This design was run with modified .lib files in place of the original ASAP7 PDK's. Gate delays, capacitances and power were changed (see the excerpt below), so these are not the results of the original ASAP7. The PDK's .lef, .gds and wire RC files are unchanged.

$ cat src/rtl/gdecoder32.sv
// Gray-count bus receiver: decodes to binary and classifies each step as hold, +1 or error.
// Optional saturating error counter enabled with `define GDEC_ERRCNT_EN.
module gdecoder32 #(
  parameter int unsigned W        = 32,
  parameter int unsigned ERRCNT_W = 16
) (
  input  logic                clk,
  input  logic                reset,
  input  logic [W-1:0]        g_in,
  input  logic                g_valid,
  output logic [W-1:0]        bin_out,
  output logic                bin_valid,
  output logic                locked,
  output logic                step_ok,
  output logic                step_hold,
  output logic                step_err,
  output logic [ERRCNT_W-1:0] err_cnt
);

  localparam logic [0:0]   UNLOCKED = 1'b0;
  localparam logic [0:0]   LOCKED   = 1'b1;
  localparam logic [W-1:0] ONE_W    = {{(W-1){1'b0}}, 1'b1};

  logic [W-1:0] g1;
  logic         v1;
  logic [0:0]   state;
  logic [W-1:0] ref_bin;
  logic [W-1:0] b;
  logic [W-1:0] ref_inc;
  logic         is_ok;
  logic         is_hold;
  logic         is_err;

  // Each binary bit is the parity of all Gray bits at or above it.
  always_comb begin
    b = '0;
    for (int i = 0; i < int'(W); i++) begin
      b[i] = ^(g1 >> i);
    end
  end

  always_comb begin
    ref_inc = ref_bin + ONE_W;
    is_ok   = (state == LOCKED) && (b == ref_inc);
    is_hold = (state == LOCKED) && (b == ref_bin) && !is_ok;
    is_err  = (state == LOCKED) && !is_ok && !is_hold;
  end

  assign locked = (state == LOCKED);

  always_ff @(posedge clk) begin
    if (!reset) begin
      g1        <= '0;
      v1        <= 1'b0;
      state     <= UNLOCKED;
      ref_bin   <= '0;
      bin_out   <= '0;
      bin_valid <= 1'b0;
      step_ok   <= 1'b0;
      step_hold <= 1'b0;
      step_err  <= 1'b0;
    end else begin
      v1 <= g_valid;
      if (g_valid) begin
        g1 <= g_in;
      end
      bin_valid <= v1;
      step_ok   <= 1'b0;
      step_hold <= 1'b0;
      step_err  <= 1'b0;
      if (v1) begin
        // Always resync to the latest sample, even after an error.
        bin_out   <= b;
        ref_bin   <= b;
        state     <= LOCKED;
        step_ok   <= is_ok;
        step_hold <= is_hold;
        step_err  <= is_err;
      end
    end
  end

`ifdef GDEC_ERRCNT_EN
  localparam logic [ERRCNT_W-1:0] ONE_E = {{(ERRCNT_W-1){1'b0}}, 1'b1};

  logic [ERRCNT_W-1:0] err_cnt_q;

  always_ff @(posedge clk) begin
    if (!reset) begin
      err_cnt_q <= '0;
    end else if (v1 && is_err && (err_cnt_q != {ERRCNT_W{1'b1}})) begin
      err_cnt_q <= err_cnt_q + ONE_E;
    end
  end

  assign err_cnt = err_cnt_q;
`else
  assign err_cnt = '0;
`endif

endmodule

$ cat config.mk
export PLATFORM = asap7
export DESIGN_NAME = gdecoder32
export DESIGN_NICKNAME = d
export VERILOG_FILES = /design/src/rtl/gdecoder32.sv
export SDC_FILE = /design/constraint.sdc
export NUM_CORES = 1
export LEC_CHECK = 0
export BC_NLDM_LIB_FILES = /design/modified/asap7sc7p5t_AO_RVT_FF_nldm_211120.lib /design/modified/asap7sc7p5t_INVBUF_RVT_FF_nldm_220122.lib /design/modified/asap7sc7p5t_OA_RVT_FF_nldm_211120.lib /design/modified/asap7sc7p5t_SIMPLE_RVT_FF_nldm_211120.lib /design/modified/asap7sc7p5t_SEQ_RVT_FF_nldm_220123.lib
export BUFFER_PORTS_ARGS = -buffer_cell BUFx2_ASAP7_75t_R
export CAP_MARGIN = 20
export CELL_PAD_IN_SITES_DETAIL_PLACEMENT = 1
export CELL_PAD_IN_SITES_GLOBAL_PLACEMENT = 1
export CORE_MARGIN = 3
export CORE_UTILIZATION = 50
export CORNER = BC
export CTS_CLUSTER_SIZE = 16
export DETAILED_ROUTE_END_ITERATION = 8
export PLACE_DENSITY = 0.94
export SYNTH_ARGS = -nofsm -noshare
export SYNTH_HDL_FRONTEND = slang
export SYNTH_SLANG_ARGS = --single-unit
$ cat constraint.sdc
# times in ps, capacitances in fF
create_clock -name clk -period 980 [get_ports clk]
set_clock_uncertainty 5 [all_clocks]
set_input_delay 0 -clock clk [delete_from_list [all_inputs] [get_ports clk]]
set_output_delay 0 -clock clk [all_outputs]
set_load 0.5 [all_outputs]
$ cat asap7_excerpts/config.mk
# Some lines of asap7/config.mk
# A value set with ?= is a default, which the design's own settings replace.
export DONT_USE_CELLS          = *x1p*_ASAP7* *xp*_ASAP7*
export DONT_USE_CELLS          += SDF* ICG*
export IO_PLACER_H             ?= M4
export IO_PLACER_V             ?= M5
export MIN_ROUTING_LAYER       ?= M2
export MIN_CLK_ROUTING_LAYER   ?= M4
export MAX_ROUTING_LAYER       ?= M7
$ cat asap7_excerpts/tech.lef
# Some lines of asap7/lef/asap7_tech_1x_201209.lef
LAYER M2
  TYPE ROUTING ;
  DIRECTION HORIZONTAL ;
  WIDTH 0.018 ;
  PITCH 0.045 0.036 ;
END M2
LAYER M3
  TYPE ROUTING ;
  DIRECTION VERTICAL ;
  PITCH 0.036 ;
  WIDTH 0.018 ;
END M3
LAYER M4
  TYPE ROUTING ;
  DIRECTION HORIZONTAL ;
  PITCH 0.048 ;
  WIDTH 0.024 ;
END M4
LAYER M5
  TYPE ROUTING ;
  DIRECTION VERTICAL ;
  PITCH 0.048 ;
  WIDTH 0.024 ;
END M5
LAYER M6
  TYPE ROUTING ;
  DIRECTION HORIZONTAL ;
  PITCH 0.064 ;
  WIDTH 0.032 ;
END M6
LAYER M7
  TYPE ROUTING ;
  DIRECTION VERTICAL ;
  PITCH 0.064 ;
  WIDTH 0.032 ;
  TYPE ROUTING ;
  DIRECTION VERTICAL ;
END M7
# Some lines of asap7/lef/asap7sc7p5t_28_R_1x_220121a.lef
SITE asap7sc7p5t
  CLASS CORE ;
  SIZE 0.054 BY 0.270 ;
END asap7sc7p5t
$ cat asap7_excerpts/setRC.tcl
# Some lines of asap7/setRC.tcl
# Resistance in kohm and capacitance in fF, per um of wire. Final timing uses extracted values instead.
set_layer_rc -layer M2 -resistance 4.62311E-02 -capacitance 1.84542E-01
set_layer_rc -layer M3 -resistance 3.63251E-02 -capacitance 1.53955E-01
set_layer_rc -layer M4 -resistance 2.03083E-02 -capacitance 1.89434E-01
set_layer_rc -layer M5 -resistance 1.93005E-02 -capacitance 1.71593E-01
set_layer_rc -layer M6 -resistance 1.18619E-02 -capacitance 1.76146E-01
set_layer_rc -layer M7 -resistance 1.25311E-02 -capacitance 1.47030E-01
set_wire_rc -signal -resistance 3.23151E-02 -capacitance 1.73323E-01
set_wire_rc -clock -resistance 5.13971E-02 -capacitance 1.44549E-01
$ cat asap7_excerpts/modified/cells.lib
/* Modified .lib (not the original ASAP7 values) */
/* Excerpt of the modified library that the flow read. It holds, for a selection of cell families,
   the type with the most instances after synthesis (run 1). Some cells of the worst setup path
   after layout (run 1) are included. Some of that path's arcs have their delay table, with only the
   index points near the path's slews and loads. Of an arc's conditions, only those that set its
   delay on the path are kept. Further tables are examples, with their first few index points only.
   All files have the units and conditions of the first. Everything else is left out. */
/* /design/modified/asap7sc7p5t_AO_RVT_FF_nldm_211120.lib (modified) */
library (asap7sc7p5t_AO_RVT_FF_nldm_211120) {
  delay_model : table_lookup;
  capacitive_load_unit (1,ff);
  leakage_power_unit : "1pW";
  time_unit : "1ps";
  voltage_unit : "1V";
  nom_voltage : 0.77;
  lu_table_template (delay_template_7x7_x1) {
    variable_1 : input_net_transition;
    variable_2 : total_output_net_capacitance;
  }
  cell (AO21x1_ASAP7_75t_R) {
    area : 0.08748;
    leakage_power () {
      value : 74.6337;
    }
    pin (Y) {
      direction : output;
      function : "(A1 * A2) + (B)";
      timing () {
        related_pin : "A1";
        timing_sense : positive_unate;
        timing_type : combinational;
        cell_rise (delay_template_7x7_x1) {
          index_1 ("5, 10");
          index_2 ("0.72, 1.44");
          values ( \
            "18.8274, 22.3007", \
            "20.168, 23.6469" \
          );
        }
      }
    }
    pin (A1) {
      direction : input;
      capacitance : 0.533207;
    }
    pin (A2) {
      direction : input;
      capacitance : 0.545389;
    }
    pin (B) {
      direction : input;
      capacitance : 0.545638;
    }
  }
}
/* /design/modified/asap7sc7p5t_INVBUF_RVT_FF_nldm_220122.lib (modified) */
library (asap7sc7p5t_INVBUF_RVT_FF_nldm_211120) {
  lu_table_template (delay_template_7x7_x1) {
    variable_1 : input_net_transition;
    variable_2 : total_output_net_capacitance;
  }
  cell (BUFx2_ASAP7_75t_R) {
    area : 0.0729;
    leakage_power () {
      value : 65.2339;
    }
    pin (Y) {
      direction : output;
      function : "A";
      timing () {
        related_pin : "A";
        timing_sense : positive_unate;
        timing_type : combinational;
        cell_rise (delay_template_7x7_x1) {
          index_1 ("5, 10, 20");
          index_2 ("1.44, 2.88");
          values ( \
            "10.5231, 12.4196", \
            "11.7875, 13.6792", \
            "14.0283, 15.9082" \
          );
        }
      }
    }
    pin (A) {
      direction : input;
      capacitance : 0.571272;
    }
  }
  cell (INVx1_ASAP7_75t_R) {
    area : 0.04374;
    leakage_power () {
      value : 19.5697;
    }
    pin (Y) {
      direction : output;
      function : "!A";
      timing () {
        related_pin : "A";
        timing_sense : negative_unate;
        timing_type : combinational;
        cell_rise (delay_template_7x7_x1) {
          index_1 ("5, 10");
          index_2 ("0.72, 1.44");
          values ( \
            "6.48656, 8.95298", \
            "8.33247, 11.0532" \
          );
        }
      }
    }
    pin (A) {
      direction : input;
      capacitance : 0.676879;
    }
  }
}
/* /design/modified/asap7sc7p5t_OA_RVT_FF_nldm_211120.lib (modified) */
library (asap7sc7p5t_OA_RVT_FF_nldm_211120) {
  lu_table_template (delay_template_7x7_x1) {
    variable_1 : input_net_transition;
    variable_2 : total_output_net_capacitance;
  }
  power_lut_template (power_template_7x7_x1) {
    variable_1 : input_transition_time;
    variable_2 : total_output_net_capacitance;
  }
  cell (OA211x2_ASAP7_75t_R) {
    area : 0.11664;
    leakage_power () {
      value : 51.6389;
    }
    pin (Y) {
      direction : output;
      function : "(A1 * B * C) + (A2 * B * C)";
      timing () {
        related_pin : "A1";
        timing_sense : positive_unate;
        timing_type : combinational;
        cell_rise (delay_template_7x7_x1) {
          index_1 ("5, 10, 20");
          index_2 ("1.44, 2.88, 5.76");
          values ( \
            "24.9731, 28.6941, 34.8398", \
            "26.8045, 30.4021, 36.5773", \
            "30.3306, 34.0155, 40.1675" \
          );
        }
      }
      internal_power () {
        related_pin : "C";
        when : "(!A1 * A2 * B)";
        rise_power (power_template_7x7_x1) {
          index_1 ("5, 10");
          index_2 ("1.44, 2.88, 5.76");
          values ( \
            "0.251546, 0.258122, 0.268243", \
            "0.249213, 0.255566, 0.265775" \
          );
        }
      }
    }
    pin (A1) {
      direction : input;
      capacitance : 0.459991;
    }
    pin (A2) {
      direction : input;
      capacitance : 0.484856;
    }
    pin (B) {
      direction : input;
      capacitance : 0.371464;
    }
    pin (C) {
      direction : input;
      capacitance : 0.380172;
    }
  }
}
/* /design/modified/asap7sc7p5t_SIMPLE_RVT_FF_nldm_211120.lib (modified) */
library (asap7sc7p5t_SIMPLE_RVT_FF_nldm_250407) {
  lu_table_template (delay_template_7x7) {
    variable_1 : input_net_transition;
    variable_2 : total_output_net_capacitance;
  }
  power_lut_template (power_template_7x7) {
    variable_1 : input_transition_time;
    variable_2 : total_output_net_capacitance;
  }
  cell (AND3x2_ASAP7_75t_R) {
    area : 0.10206;
    pin (Y) {
      direction : output;
      function : "(A * B * C)";
      timing () {
        related_pin : "C";
        timing_sense : positive_unate;
        timing_type : combinational;
        cell_rise (delay_template_7x7) {
          index_1 ("5, 10, 20, 40");
          index_2 ("1.44, 2.88, 5.76");
          values ( \
            "19.6079, 22.3636, 26.9311", \
            "20.2631, 23.0149, 27.5849", \
            "21.4641, 24.2172, 28.7794", \
            "23.3556, 26.162, 30.8043" \
          );
        }
      }
    }
    pin (A) {
      direction : input;
      capacitance : 0.680291;
    }
    pin (B) {
      direction : input;
      capacitance : 0.636828;
    }
    pin (C) {
      direction : input;
      capacitance : 0.671339;
    }
  }
  cell (AND4x1_ASAP7_75t_R) {
    area : 0.10206;
    cell_leakage_power : 37.1179;
    leakage_power () {
      value : 37.1179;
    }
    pin (Y) {
      direction : output;
      function : "(A * B * C * D)";
    }
    pin (A) {
      direction : input;
      capacitance : 0.683894;
    }
    pin (B) {
      direction : input;
      capacitance : 0.638413;
    }
    pin (C) {
      direction : input;
      capacitance : 0.636595;
    }
    pin (D) {
      direction : input;
      capacitance : 0.655258;
    }
  }
  cell (AND5x1_ASAP7_75t_R) {
    area : 0.11664;
    pin (Y) {
      direction : output;
      function : "(A * B * C * D * E)";
      timing () {
        related_pin : "E";
        timing_sense : positive_unate;
        timing_type : combinational;
        cell_rise (delay_template_7x7) {
          index_1 ("5, 10");
          index_2 ("5.76, 11.52");
          values ( \
            "40.6623, 55.6206", \
            "41.2634, 56.2203" \
          );
        }
      }
    }
    pin (A) {
      direction : input;
      capacitance : 0.588412;
    }
    pin (B) {
      direction : input;
      capacitance : 0.541881;
    }
    pin (C) {
      direction : input;
      capacitance : 0.540411;
    }
    pin (D) {
      direction : input;
      capacitance : 0.540076;
    }
    pin (E) {
      direction : input;
      capacitance : 0.582821;
    }
  }
  cell (NAND2x1_ASAP7_75t_R) {
    area : 0.08748;
    cell_leakage_power : 34.3207;
    leakage_power () {
      value : 34.3207;
    }
    pin (Y) {
      direction : output;
      function : "(!A) + (!B)";
      timing () {
        related_pin : "A";
        timing_sense : negative_unate;
        timing_type : combinational;
        cell_rise (delay_template_7x7) {
          index_1 ("5, 10, 20");
          index_2 ("0.72, 1.44, 2.88");
          values ( \
            "6.5917, 8.29362, 11.6019", \
            "7.98488, 9.69697, 13.0278", \
            "10.4502, 12.4873, 15.9494" \
          );
        }
      }
    }
    pin (A) {
      direction : input;
      capacitance : 0.798445;
    }
    pin (B) {
      direction : input;
      capacitance : 0.799607;
    }
  }
  cell (NOR2x1_ASAP7_75t_R) {
    area : 0.08748;
    cell_leakage_power : 22.9365;
    leakage_power () {
      value : 22.9365;
    }
    pin (Y) {
      direction : output;
      function : "(!A * !B)";
      timing () {
        related_pin : "A";
        timing_sense : negative_unate;
        timing_type : combinational;
        cell_rise (delay_template_7x7) {
          index_1 ("5, 10, 20");
          index_2 ("0.72, 1.44");
          values ( \
            "7.34494, 9.38989", \
            "8.66425, 10.7745", \
            "10.3639, 12.8799" \
          );
        }
      }
    }
    pin (A) {
      direction : input;
      capacitance : 0.936918;
    }
    pin (B) {
      direction : input;
      capacitance : 0.949603;
    }
  }
  cell (OR3x1_ASAP7_75t_R) {
    area : 0.08748;
    cell_leakage_power : 66.9822;
    leakage_power () {
      value : 66.9822;
    }
    pin (Y) {
      direction : output;
      function : "(A) + (B) + (C)";
      timing () {
        related_pin : "A";
        timing_sense : positive_unate;
        timing_type : combinational;
        cell_rise (delay_template_7x7) {
          index_1 ("5, 10, 20");
          index_2 ("0.72, 1.44, 2.88");
          values ( \
            "8.38785, 10.1355, 13.4113", \
            "9.56945, 11.3193, 14.6014", \
            "11.1834, 12.9585, 16.2855" \
          );
        }
      }
    }
    pin (A) {
      direction : input;
      capacitance : 0.477197;
    }
    pin (B) {
      direction : input;
      capacitance : 0.447627;
    }
    pin (C) {
      direction : input;
      capacitance : 0.471776;
    }
  }
  cell (TIELOx1_ASAP7_75t_R) {
    area : 0.04374;
    cell_leakage_power : 0.683103;
    leakage_power () {
      value : 0.683103;
    }
    pin (L) {
      direction : output;
      function : "0";
    }
  }
  cell (XNOR2x2_ASAP7_75t_R) {
    area : 0.16038;
    cell_leakage_power : 75.6389;
    leakage_power () {
      value : 75.6389;
    }
    pin (Y) {
      direction : output;
      function : "(A * B) + (!A * !B)";
      timing () {
        related_pin : "A";
        timing_sense : non_unate;
        timing_type : combinational;
        cell_rise (delay_template_7x7) {
          index_1 ("5, 10, 20");
          index_2 ("1.44, 2.88");
          values ( \
            "17.8324, 19.7823", \
            "18.826, 20.7806", \
            "20.5651, 22.5172" \
          );
        }
      }
      timing () {
        related_pin : "B";
        timing_sense : non_unate;
        timing_type : combinational;
        cell_rise (delay_template_7x7) {
          index_1 ("5, 10");
          index_2 ("2.88, 5.76, 11.52");
          values ( \
            "19.396, 22.8893, 29.5443", \
            "20.6521, 24.1497, 30.8055" \
          );
        }
      }
      timing () {
        related_pin : "B";
        timing_sense : negative_unate;
        timing_type : combinational;
        when : "!A";
        cell_fall (delay_template_7x7) {
          index_1 ("20, 40");
          index_2 ("1.44, 2.88");
          values ( \
            "23.7965, 26.0247", \
            "26.0694, 28.2771" \
          );
        }
      }
      internal_power () {
        related_pin : "B";
        rise_power (power_template_7x7) {
          index_1 ("5, 10");
          index_2 ("1.44, 2.88, 5.76");
          values ( \
            "1.80658, 1.83509, 1.85928", \
            "1.78932, 1.81612, 1.8418" \
          );
        }
      }
    }
    pin (A) {
      direction : input;
      capacitance : 1.17964;
    }
    pin (B) {
      direction : input;
      capacitance : 1.10563;
    }
  }
}
/* /design/modified/asap7sc7p5t_SEQ_RVT_FF_nldm_220123.lib (modified) */
library (asap7sc7p5t_SEQ_RVT_FF_nldm_220123) {
  lu_table_template (delay_template_7x7) {
    variable_1 : input_net_transition;
    variable_2 : total_output_net_capacitance;
  }
  power_lut_template (passive_power_template_7x1) {
    variable_1 : input_transition_time;
  }
  cell (DFFHQNx1_ASAP7_75t_R) {
    area : 0.2916;
    leakage_power () {
      value : 105.489;
    }
    pin (QN) {
      direction : output;
      function : "IQN";
      timing () {
        related_pin : "CLK";
        timing_sense : non_unate;
        timing_type : rising_edge;
        cell_rise (delay_template_7x7) {
          index_1 ("5, 10, 20, 40");
          index_2 ("5.76, 11.52");
          values ( \
            "49.5835, 64.9035", \
            "51.0809, 66.4135", \
            "53.5572, 68.876", \
            "57.1178, 72.4363" \
          );
        }
      }
    }
    pin (CLK) {
      direction : input;
      capacitance : 0.52723;
      internal_power () {
        when : "(!D * !QN)";
        fall_power (passive_power_template_7x1) {
          index_1 ("5, 10, 20");
          values ( \
            "1.00002, 0.991943, 0.984759" \
          );
        }
      }
    }
    pin (D) {
      direction : input;
      capacitance : 0.627563;
    }
    ff (IQN,IQNN) {
      clocked_on : "CLK";
      next_state : "!D";
    }
  }
}
Results with the modified .lib:
The excerpt's cells in the synthesized netlist (run 1)
{ "synth_cells_by_type": {"columns": ["lib_cell", "count", "area_um2"], "rows": [
  ["XNOR2x2", 151, 24.217],
  ["BUFx2", 102, 7.436],
  ["DFFHQNx1", 70, 20.412],
  ["NAND2x1", 69, 6.036],
  ["OA211x2", 64, 7.465],
  ["INVx1", 41, 1.793],
  ["OR3x1", 18, 1.575],
  ["AND4x1", 8, 0.816],
  ["NOR2x1", 8, 0.700],
  ["AND5x1", 5, 0.583],
  ["AO21x1", 5, 0.437],
  ["AND3x2", 1, 0.102],
  ["TIELOx1", 1, 0.044],
  ["types not in the excerpt (20)", 81, 10.906],
  ["all cells", 624, 82.523]
]} }

Worst setup path after layout (run 1), arc by arc
Loads are pin plus wire capacitance. Wire resistance can move a delay away from a plain table lookup.
{ "layout_launch": {"path_kind": "reg2reg", "launch_clk_at_ps": 38.9} }
{ "layout_arcs": {"columns": ["lib_cell", "pins", "edges", "input_wire_delay_ps", "input_slew_ps", "load_fF", "arc_delay_ps", "out_arrival_ps"], "rows": [
  ["DFFHQNx1", "CLK->QN", "rise->rise", 0.0, 13.8, 7.55, 56.3, 95.2],
  ["XNOR2x1", "A->Y", "rise->rise", 1.3, 51.9, 4.73, 26.8, 123.2],
  ["XNOR2x1", "A->Y", "rise->rise", 0.4, 36.3, 2.63, 21.3, 145.0],
  ["XNOR2x1", "A->Y", "rise->rise", 0.2, 23.0, 13.83, 38.5, 183.6],
  ["XNOR2x2", "A->Y", "rise->fall", 4.1, 77.9, 1.11, 30.2, 217.9],
  ["XNOR2x2", "B->Y", "fall->rise", 0.1, 7.8, 6.86, 24.0, 242.0],
  ["XNOR2x2", "B->Y", "rise->fall", 1.9, 23.1, 2.13, 25.1, 269.1],
  ["XNOR2x2", "A->Y", "fall->rise", 0.1, 9.1, 0.74, 17.7, 286.9],
  ["AND5x1", "E->Y", "rise->rise", 0.1, 5.8, 1.22, 28.9, 315.9],
  ["AND5x2", "B->Y", "rise->rise", 0.1, 13.9, 2.01, 26.5, 342.5],
  ["AND3x2", "C->Y", "rise->rise", 0.2, 12.9, 0.76, 19.3, 362.0]
]} }
{ "layout_capture": {"arrival_time_ps": 362.1, "required_ps": 1007.8, "slack_ps": 645.7} }

Results with the modified .lib:
==> summary.md, run 1 <==
| Metric | Value |
|---|---|
| Status | `finished, final reports clean` |
| Comb pwr share | `0.720` |
| Synth Cell Area | `82.52 sq um` |
| Unique cell type count in the Yosys netlist | `33` |
| Wire per inst | `2.622 um` |
| Setup TNS | `0 ps` |
| Starting DRT DRC Count | `135` |
| Post-CTS sizing | `0` |
| Hold_ws | `8.356 ps` |
| Synthesized instance count | `624` |
| Fmax achieved | `2992 MHz` |
| Post-Syn Area per Cell | `0.1322 sq um` |
| Non-Filler Instances | `810` |
| Router iterations before antenna repair | `4` |
| Slew HR | `0.3624` |
| Maxcap violations | `0` |
| Final HPWL DP | `1492 um` |
| GRT Overall Usage | `0.07160` |
| Final wirelength | `2124 um` |
| Avg Vias per Cell | `6.816` |
| Post-layout minimum cycle time | `334.3 ps` |
| Area grow syn2layout | `11.57%` |
| Worst setup path endpoint | `step_ok$_SDFF_PN0_` |
| PortBufs | `71` |
| Fillers | `1127` |
| Starting density of the core | `0.5192` |
| Leakage | `38.15 nW` |
| Worst-path maximum fanout | `11` |
| Total power draw | `0.9574 mW` |
| Sink Count | `70` |
| Psw | `0.2670 mW` |
| Post-place setup slack | `647.4 ps` |
| Die Y | `18.85 um` |
| R2R depth | `10` |
| Row Count | `46` |
| Data arrival, critical path | `362 ps` |
| Ports | `88` |
| Via count | `5521` |
| Critical path data required time | `1008 ps` |
| Sequential power share | `0.193` |
| Grt ovf | `0` |
| H-tree Lvls | `3` |
| Final WS setup | `645.7 ps` |
| VDD IR max | `0.002976 V` |
| Antenna-violating nets left | `0` |
| Clock insertion delay at the later pin of the skew report | `40 ps` |
| First-pass GRT wire length | `3201 um` |
| Worst-margin pin slew | `204.0 ps` |
| M3 WL post-DR | `1128 um` |
| Worst r2r dst | `step_ok$_SDFF_PN0_` |
| Sequential fraction of the synthesis area | `0.2473` |
| P_int | `0.6904 mW` |
| CP startpoint kind | `flop` |
| RePlAce Congestion | `0.5405` |
| Slew Limit Fails | `0` |
| Wl on M2 | `712 um` |
| Diodes inserted | `0` |
| Share of cells above drive strength 1 | `0.6295` |
| Die Wd | `18.85 um` |
| Clock root buffer | `BUFx4` |
| Clock slew seen by the registers of the worst setup and hold paths | `14 ps` |
| Pin count of the biggest net entering global routing | `69` |
| CP Launch Point | `g1[31]$_SDFFE_PN0P_` |
| FF-to-FF Start | `g1[31]$_SDFFE_PN0P_` |
| Core box area | `159.0 sq um` |
| Cell Pwr Density | `10400 nW/um^2` |
| Reg-to-reg setup timing slack | `646 ps` |
| Die Area | `355.2 sq um` |
| RSZ-0062 raised after global routing | `no` |
| Clock power frac | `0.087` |
| Residual DRC | `0` |
| Clock Path Buffers | `2` |
| Synth Register Bits | `70` |
| Synth top area share | `0.2935` |
| Ys Warns | `1` |
| Layout net count | `751` |
| Worst Setup End Kind | `flop` |
| Fin. Hold Viols | `0` |
| Hold crit path type | `in -> reg` |
| Cell accounting for the most synthesized area | `XNOR2x2` |
| CTS tree | `done` |
| Vias in the first global route | `5557` |
| Critical path class | `reg -> reg` |
| Largest cells by area after synthesis | `XNOR2x2 29%, DFFHQNx1 25%, OA211x2 9.0%` |
| CTS buffer count | `9` |
| Switching share of power | `0.2789` |
| Dpl cells | `697` |
| M4 wire len | `215 um` |
| Final Cycle Share | `0.3411` |
| # setup viols final | `0` |
## final cells by class
cell class,instances,area (sq um),area share
flip-flops and latches,70,20.41,0.2217
repair buffers,173,12.87,0.1398
clock inverters,1,0.07290,0.0007918
tie cells,16,0.6998,0.007601
well taps,92,2.683,0.02914
clock buffers,12,1.268,0.01378
multi-input cells,405,52.25,0.5675
inverters,41,1.808,0.01964
## how the worst min path moves through the flow
stage                     slack [ps]    start  depth (start not counted)       endpoint
after global routing               7  g_valid                          6  v1$_SDFF_PN0_
final                              8  g_valid                          6  v1$_SDFF_PN0_
after detailed placement          10  g_valid                          2  v1$_SDFF_PN0_
after floorplan                   -2  g_valid                          1  v1$_SDFF_PN0_
after CTS                          5  g_valid                          6  v1$_SDFF_PN0_
after global placement            10  g_valid                          2  v1$_SDFF_PN0_
## routing by layer
layer | global-route usage | share of wire
M2 | 0.1311 | 0.34
M3 | 0.1604 | 0.53
M4 | 0.03068 | 0.10
M5 | 0.02156 | 0.032
M6 | 0 | 0
M7 | 0 | 0
## registers in the layout (all words and copies together) (netlist names)
signal,cells
v1,1
step_hold,1
step_ok,1
bin_valid,1
locked,1
ref_bin,32
g1,32
step_err,1
## critical path, cell delays in order (launching register included)
cell	delay, ps
DFFHQNx1	56
XNOR2x1	27
XNOR2x1	21
XNOR2x1	38
XNOR2x2	30
XNOR2x2	24
XNOR2x2	25
XNOR2x2	18
AND5x1	29
AND5x2	26
AND3x2	19
## kinds of logic (layout without fill, tap and decap cells)
logic type | Yosys count | count (layout) | synth area share
other | 1 | 16 | 0.0005300
XOR/XNOR | 186 | 186 | 0.3624
buffers and inverters | 148 | 227 | 0.1189
AO/OA/AOI/OAI | 78 | 78 | 0.1083
flip-flops | 70 | 70 | 0.2473
AND/OR/NAND/NOR | 141 | 141 | 0.1625
## layout by cell type, fill, tap and decap left out, drive strengths merged
cell	instances
AND2	5
AND3	5
AND4	8
AND5	6
AO21	5
AOI21	1
AOI22	1
BUF	185
DFFHQN	70
INV	42
NAND2	69
NAND3	3
NOR2	8
OA21	3
OA211	64
OAI21	4
OR2	4
OR3	22
OR4	10
OR5	1
TIELO	16
XNOR2	156
XOR2	30
## Yosys cell counts (all sizes together)
master	count
OR3	22
AND5	6
DFFHQN	70
BUF	107
XNOR2	156
AOI22	1
AND3	5
OR5	1
OR2	4
OR4	10
NAND2	69
OA211	64
TIELO	1
OA21	3
NAND3	3
XOR2	30
AOI21	1
INV	41
OAI21	4
AND4	8
AND2	5
AO21	5
NOR2	8
## power groups by stage
| stage | clock network [mW] | logic (mW) | registers (mW) |
|---|---|---|---|
| final | 0.0837 | 0.689 | 0.185 |
| after global routing | 0.0872 | 0.705 | 0.186 |
| after CTS | 0.0836 | 0.683 | 0.184 |
| after detailed placement | 0 | 0.669 | 0.189 |
| after global placement | 0 | 0.658 | 0.189 |
| after floorplan | 0 | 0.635 | 0.185 |
## timing repair
item / in CTS / in global routing
setup buffers: 0 / 0
endpoints found under the setup margin: 0 / 0
hold buffers: 100 / 0
endpoints found under the hold margin: 33 / 0
## metrics by stage
step | util | area, sq um
finish | 0.5793 | 92.07
detailed placement | 0.5250 | 83.44
global route | 0.5793 | 92.07
floorplan | - | 83.18
CTS | 0.5793 | 92.07
global placement | 0.5224 | 83.03
Note: power is estimated with default switching activity, not from simulation.
==> run 2: changes to the inputs <==
Settings changed: CORE_UTILIZATION 50 to 42, PLACE_DENSITY 0.94 to 0.86.
Clock period 980 ps to 280 ps, I/O delays scaled along.
Results with the modified .lib:
==> run 2 against run 1 <==
Net effect:
- the flow now finishes with violations (negative setup slack)
- power rose to 4.4 times the previous value
- design area up 14%
- sequential share of layout area down 2.7 points
- non-clock buffer count up 119
- first-iteration DRC count down 0.74%
- critical endpoint unchanged
- highest routed layer unchanged
- core utilization down 3.6 points
- sequential cell count unchanged
- wire length up 18%
- clock power rose to 6.9 times the previous value
- fmax up 13%
==> summary.md, run 2 (synthesis gave the netlist of run 1 again) <==
| Metric | Value |
|---|---|
| First-pass GRT wire length | `3646 um (+14%)` |
| Leakage | `47.34 nW (+24%)` |
| GRT Overall Usage | `0.07310 (+0.001498)` |
| Share of cells above drive strength 1 | `0.6857 (+0.05619)` |
| Dpl cells | `817 (+17%)` |
| Clock insertion delay at the later pin of the skew report | `41 ps (about the same)` |
| Die Wd | `20.02 um (+6.2%)` |
| VDD IR max | `0.01201 V (+300%)` |
| CTS tree | `done` |
| Ports | `88 (unchanged)` |
| Grt ovf | `0 (unchanged)` |
| Cell Pwr Density | `40460 nW/um^2 (+290%)` |
| Final wirelength | `2496 um (+18%)` |
| Critical path class | `reg -> reg` |
| PortBufs | `71 (unchanged)` |
| Vias in the first global route | `6220 (+12%)` |
| Post-place setup slack | `-18.58 ps (-666.0 ps)` |
| Core box area | `192.6 sq um (+21%)` |
| Total power draw | `4.231 mW (+340%)` |
| Hold_ws | `7.599 ps (-0.7573 ps)` |
| Post-layout minimum cycle time | `296.2 ps (-38.02 ps)` |
| Pin count of the biggest net entering global routing | `69 (unchanged)` |
| Residual DRC | `0 (unchanged)` |
| Layout net count | `870 (+16%)` |
| Critical path data required time | `309 ps (-699 ps)` |
| Starting DRT DRC Count | `134 (-0.74%)` |
| Final WS setup | `-16.24 ps (-662.0 ps)` |
| Commonest non-fill, non-tap cell in the layout | `BUFx2` |
| Maxcap violations | `0 (unchanged)` |
| FF-to-FF Start | `ref_bin[0]$_SDFFE_PN0P_` |
| Starting density of the core | `0.4285 (-0.09068)` |
| Avg Vias per Cell | `6.485 (-4.9%)` |
| Fmax achieved | `3376 MHz (+13%)` |
| Area grow syn2layout | `26.73%` |
| RSZ-0062 raised after global routing | `yes` |
| Worst-path maximum fanout | `7 (-4)` |
| Worst setup path endpoint | `step_ok$_SDFF_PN0_` |
| Violated checks | `negative setup slack` |
| Top Registers | `g1 x32, ref_bin x32` |
| Clock Path Buffers | `2 (unchanged)` |
| Router iterations before antenna repair | `4 (unchanged)` |
| H-tree Lvls | `3 (unchanged)` |
| Status | `finished, violations left` |
| CP startpoint kind | `flop` |
| R2R depth | `10 (unchanged)` |
| Final Core Density | `0.5430 (-0.03621)` |
| Slew HR | `0.5868 (+0.2245)` |
| Worst Setup End Kind | `flop` |
| Antenna-violating nets left | `0 (unchanged)` |
| Clock root buffer | `BUFx4` |
| Hold crit path type | `in -> reg` |
| Worst-margin pin slew | `132.2 ps (-71.83 ps)` |
| Worst r2r dst | `step_ok$_SDFF_PN0_` |
| Via count | `6109 (+11%)` |
| Die Y | `20.02 um (+6.2%)` |
| Final HPWL DP | `1663 um (+11%)` |
| # setup viols final | `3 (+3)` |
| Reg-to-reg setup timing slack | `-16 ps (-662 ps)` |
| Final Cycle Share | `1.058 (+0.7169)` |
| Sink Count | `70 (unchanged)` |
| RePlAce Congestion | `0.5726 (+5.9%)` |
| Non-Filler Instances | `942 (+16%)` |
| Commonest non-fill, non-tap cells in the layout | `172 x BUFx2, 151 x XNOR2x2, 115 x BUFx3` |
| CTS buffer count | `9 (unchanged)` |
| Fin. Hold Viols | `0 (unchanged)` |
| Diodes inserted | `0 (unchanged)` |
| Clock slew seen by the registers of the worst setup and hold paths | `16 ps (+2 ps)` |
| Row Count | `51 (+11%)` |
| CP Launch Point | `ref_bin[0]$_SDFFE_PN0P_` |
| Wire per inst | `2.650 um (+1.0%)` |
| Slew Limit Fails | `0 (unchanged)` |
| Data arrival, critical path | `325 ps (-37 ps)` |
| Die Area | `400.7 sq um (+13%)` |
[run 2: changes by cell type in the layout (fill, tap and decap cells not counted), sizes merged]
cell  previous run  this run
BUF            185       307
[run 2: worst min path at each step]
stage / start / end / slack [ps] / cells after the start
2_1_floorplan: g_valid / v1$_SDFF_PN0_ / -2 / 1
3_3_place_gp: g_valid / v1$_SDFF_PN0_ / 9 / 2
3_5_place_dp: g_valid / v1$_SDFF_PN0_ / 10 / 2
4_1_cts: g_in[21] / g1[21]$_SDFFE_PN0P_ / 6 / 5
5_1_grt: g_in[27] / g1[27]$_SDFFE_PN0P_ / 5 / 5
6_report: g_in[27] / g1[27]$_SDFFE_PN0P_ / 8 / 5
[run 2: area by class of cell]
class	instances	area, sq um
inverter	41	1.808
tie	16	0.6998
clock inverter	1	0.07290
tap	102	2.974
timing repair buffer	292	23.40
clock buffer	15	2.770
fill	1348	88.00
multi-input combinational	405	52.44
sequential	70	20.41
[run 2: where the power goes]
part / leakage (nW) / switching (mW) / internal [mW] / total (mW)
registers: 7.89 / 0.0311 / 0.588 / 0.619
logic: 37.5 / 0.912 / 2.12 / 3.04
clock network: 1.95 / 0.159 / 0.418 / 0.576
[run 2: layer usage]
layer / global-route usage / wire, um / vias up
M1: - / - / 2355
M2: 0.1235 / 793 / 3376
M3: 0.1707 / 1374 / 298
M4: 0.03045 / 215 / 80
M5: 0.02646 / 111 / 0
M6: 0 / 0 / 0
M7: 0 / 0 / -
[run 2: what timing repair did]
action,in CTS,in global routing
setup buffers,7,2
endpoints found under the setup margin,3,3
hold endpoints to repair,33,0
pin swaps,14,9
hold buffers,100,0
gates resized for setup,1,1
[run 2: worst max-delay path, cell delays in order (launching register included)]
cell and delay (ps):
DFFHQNx1 39, OR5x1 32, OR3x2 24, OR4x2 28, OR3x2 26, OR4x1 24
XNOR2x2 18, AND5x1 29, AND4x1 22, AND5x2 23, AND3x2 19
[run 2: through the flow]
| step | setup TNS [ps] | area, sq um |
|---|---|---|
| 2_1_floorplan | -58.23 | 83.18 |
| 3_3_place_gp | -26.13 | 93.47 |
| 3_5_place_dp | -44.27 | 93.47 |
| 4_1_cts | -20.59 | 104.2 |
| 5_1_grt | -47.20 | 104.6 |
| 6_report | -36.04 | 104.6 |
==> run 3: changes to the inputs <==
Settings changed: CORE_ASPECT_RATIO set to 1.4, CORE_UTILIZATION 42 to 50, PLACE_DENSITY 0.86 to 0.94.
Clock period 280 ps to 350 ps, I/O delays scaled along.
Results with the modified .lib:
==> run 3 against run 2 <==
Net effect:
- the run now ends clean
- cell count down 11%
- clock power decreased by 36%
- critical path depth unchanged
- core utilization rose by 4.2 points
- die area decreased by 11%
- power is 32% lower
- first-iteration DRC count down 25%
- global-route usage increased by 0.20 points
- largest cell class unchanged
- largest power group unchanged
==> summary.md, run 3 (synthesis gave the netlist of run 1 again) <==
| Metric | Value |
|---|---|
| Status | `finished, final reports clean` |
| Final WS setup | `16.64 ps (+32.88 ps)` |
| Clock root buffer | `BUFx4` |
| Diodes inserted | `0 (unchanged)` |
| Die Y | `21.20 um (+5.9%)` |
| Starting density of the core | `0.5145 (+0.08605)` |
| Avg Vias per Cell | `6.876 (+6.0%)` |
| Fmax achieved | `3000 MHz (-11%)` |
| Setup TNS | `0 ps (+36.04 ps)` |
| RePlAce Congestion | `0.5836 (+1.9%)` |
| Slowest-stage cell, CP | `DFFHQNx1` |
| Final Cycle Share | `0.9525 (-0.1055)` |
| Maxcap violations | `0 (unchanged)` |
| Hold crit path type | `in -> reg` |
| Grt ovf | `0 (unchanged)` |
| Die Wd | `16.86 um (-16%)` |
| VDD IR max | `0.01318 V (+9.7%)` |
| CP Depth | `10 (unchanged)` |
| Hold_ws | `7.733 ps (+0.1345 ps)` |
| Clock insertion delay at the later pin of the skew report | `39 ps (-2 ps)` |
| Via count | `5762 (-5.7%)` |
| Data arrival, critical path | `360 ps (+35 ps)` |
| Worst-path maximum fanout | `8 (+1)` |
| Area grow syn2layout | `13.76%` |
| Buf+Inv Stages, Crit Path | `0 (unchanged)` |
| Total power draw | `2.863 mW (-32%)` |
| Hold path depth | `5 (unchanged)` |
| Starting DRT DRC Count | `101 (-25%)` |
| Sink Count | `70 (unchanged)` |
| PortBufs | `71 (unchanged)` |
| Vias in the first global route | `5678 (-8.7%)` |
| Worst r2r dst | `step_ok$_SDFF_PN0_` |
| H-tree Lvls | `3 (unchanged)` |
| Die Area | `357.4 sq um (-11%)` |
| Delay-heaviest family, CP | `simple AND/OR/NAND/NOR gates` |
| CP startpoint kind | `flop` |
| CTS tree | `done` |
| Slew HR | `0.3739 (-0.2130)` |
| Leakage | `39.09 nW (-17%)` |
| Pin count of the biggest net entering global routing | `69 (unchanged)` |
| RSZ-0062 raised after global routing | `no` |
| Reg-to-reg setup timing slack | `17 ps (+33 ps)` |
| GRT Overall Usage | `0.07514 (+0.002044)` |
| Wire per inst | `2.717 um (+2.5%)` |
| Post-place setup slack | `20.11 ps (+38.68 ps)` |
| Residual DRC | `0 (unchanged)` |
| # setup viols final | `0 (-3)` |
| Row Count | `55 (+7.8%)` |
| Wl on M2 | `725 um (-8.6%)` |
| Antenna-violating nets left | `0 (unchanged)` |
| Dpl cells | `722 (-12%)` |
| Top Registers | `g1 x32, ref_bin x32` |
| Core box area | `160.4 sq um (-17%)` |
| Slew Limit Fails | `0 (unchanged)` |
| R2R depth | `10 (unchanged)` |
| Worst-margin pin slew | `200.4 ps (+68.15 ps)` |
| Fin. Hold Viols | `0 (unchanged)` |
| M4 wire len | `197 um (-8.4%)` |
| CP cell instances | `OR5x1 > OR3x2 > OR4x2 > OR3x1 > OR4x2 > XNOR2x2 > AND5x1 > AND4x1 > AND5x2 > AND3x2` |
| Final wirelength | `2277 um (-8.8%)` |
| Layout net count | `758 (-13%)` |
| Hold wc startpoint | `g_in[3]` |
| Non-Filler Instances | `838 (-11%)` |
| Clock slew seen by the registers of the worst setup and hold paths | `18 ps (+2 ps)` |
| Final HPWL DP | `1497 um (-10%)` |
| Clock Path Buffers | `2 (unchanged)` |
| WHS Endpoint | `g1[3]$_SDFFE_PN0P_` |
| Cell Pwr Density | `30490 nW/um^2 (-25%)` |
| Ports | `88 (unchanged)` |
| CP most frequent cell | `OR4x2` |
| Critical path class | `reg -> reg` |
| Post-layout minimum cycle time | `333.4 ps (+37.12 ps)` |
| Worst Setup End Kind | `flop` |
| First-pass GRT wire length | `3377 um (-7.4%)` |
| Crit path largest cell delay | `48 ps (+9 ps)` |
| Critical path data required time | `377 ps (+67 ps)` |
| Top routing layer in use | `M5` |
| M3 WL post-DR | `1265 um (-7.9%)` |
| Commonest non-fill, non-tap cell in the layout | `BUFx2` |
| CTS buffer count | `9 (unchanged)` |
| Router iterations before antenna repair | `4 (unchanged)` |
| FF-to-FF Start | `ref_bin[0]$_SDFFE_PN0P_` |
| Share of cells above drive strength 1 | `0.6346 (-0.05110)` |
| Commonest non-fill, non-tap cells in the layout | `172 x BUFx2, 151 x XNOR2x2, 70 x DFFHQNx1` |
==> run 3: changes by cell type in the layout (fill, tap and decap cells not counted), sizes merged <==
cell / previous run / this run
BUF: 307 / 196
INV: 42 / 41
==> run 3: worst max path at each step <==
stage | start | end
floorplan | ref_bin[3]$_SDFFE_PN0P_ | step_ok$_SDFF_PN0_
global placement | ref_bin[0]$_SDFFE_PN0P_ | step_ok$_SDFF_PN0_
detailed placement | ref_bin[0]$_SDFFE_PN0P_ | step_ok$_SDFF_PN0_
CTS | ref_bin[0]$_SDFFE_PN0P_ | step_ok$_SDFF_PN0_
global route | ref_bin[0]$_SDFFE_PN0P_ | step_ok$_SDFF_PN0_
finish | ref_bin[0]$_SDFFE_PN0P_ | step_ok$_SDFF_PN0_
==> run 3: worst reg2reg max path: stages (launching register included) <==
cell      delay [ps]
DFFHQNx1          48
OR5x1             38
OR3x2             29
OR4x2             34
OR3x1             30
OR4x2             30
XNOR2x2           18
AND5x1            28
AND4x1            23
AND5x2            24
AND3x2            19
==> run 3: what timing repair did <==
item	CTS	global route
setup buffers	0	0
hold buffers	100	0
endpoints found under the hold margin	33	0
gates resized for setup	0	0
==> run 3: layer usage <==
metal | global-route usage | up-vias
M1 | - | 2131
M2 | 0.1332 | 3215
M3 | 0.1744 | 351
M4 | 0.02818 | 65
M5 | 0.02350 | 0
M6 | 0 | 0
M7 | 0 | -
==> run 3: power by group <==
part           total, mW  switching, mW  internal, mW
Combinational       1.99          0.637          1.35
Sequential         0.509         0.0381         0.470
Clock              0.368          0.121         0.248
==> run 3: area by class of cell <==
type | count | area [sq um]
fill | 1140 | 66.50
multi-input combinational | 405 | 52.25
sequential | 70 | 20.41
timing repair buffer | 180 | 13.25
tap | 110 | 3.208
clock buffer | 16 | 2.245
inverter | 41 | 1.808
tie | 16 | 0.6998
==> run 3: through the flow <==
stage	area (sq um)	util
floorplan	83.18	-
global placement	84.35	0.5259
detailed placement	84.35	0.5259
CTS	93.88	0.5854
global route	93.88	0.5854
finish	93.88	0.5854
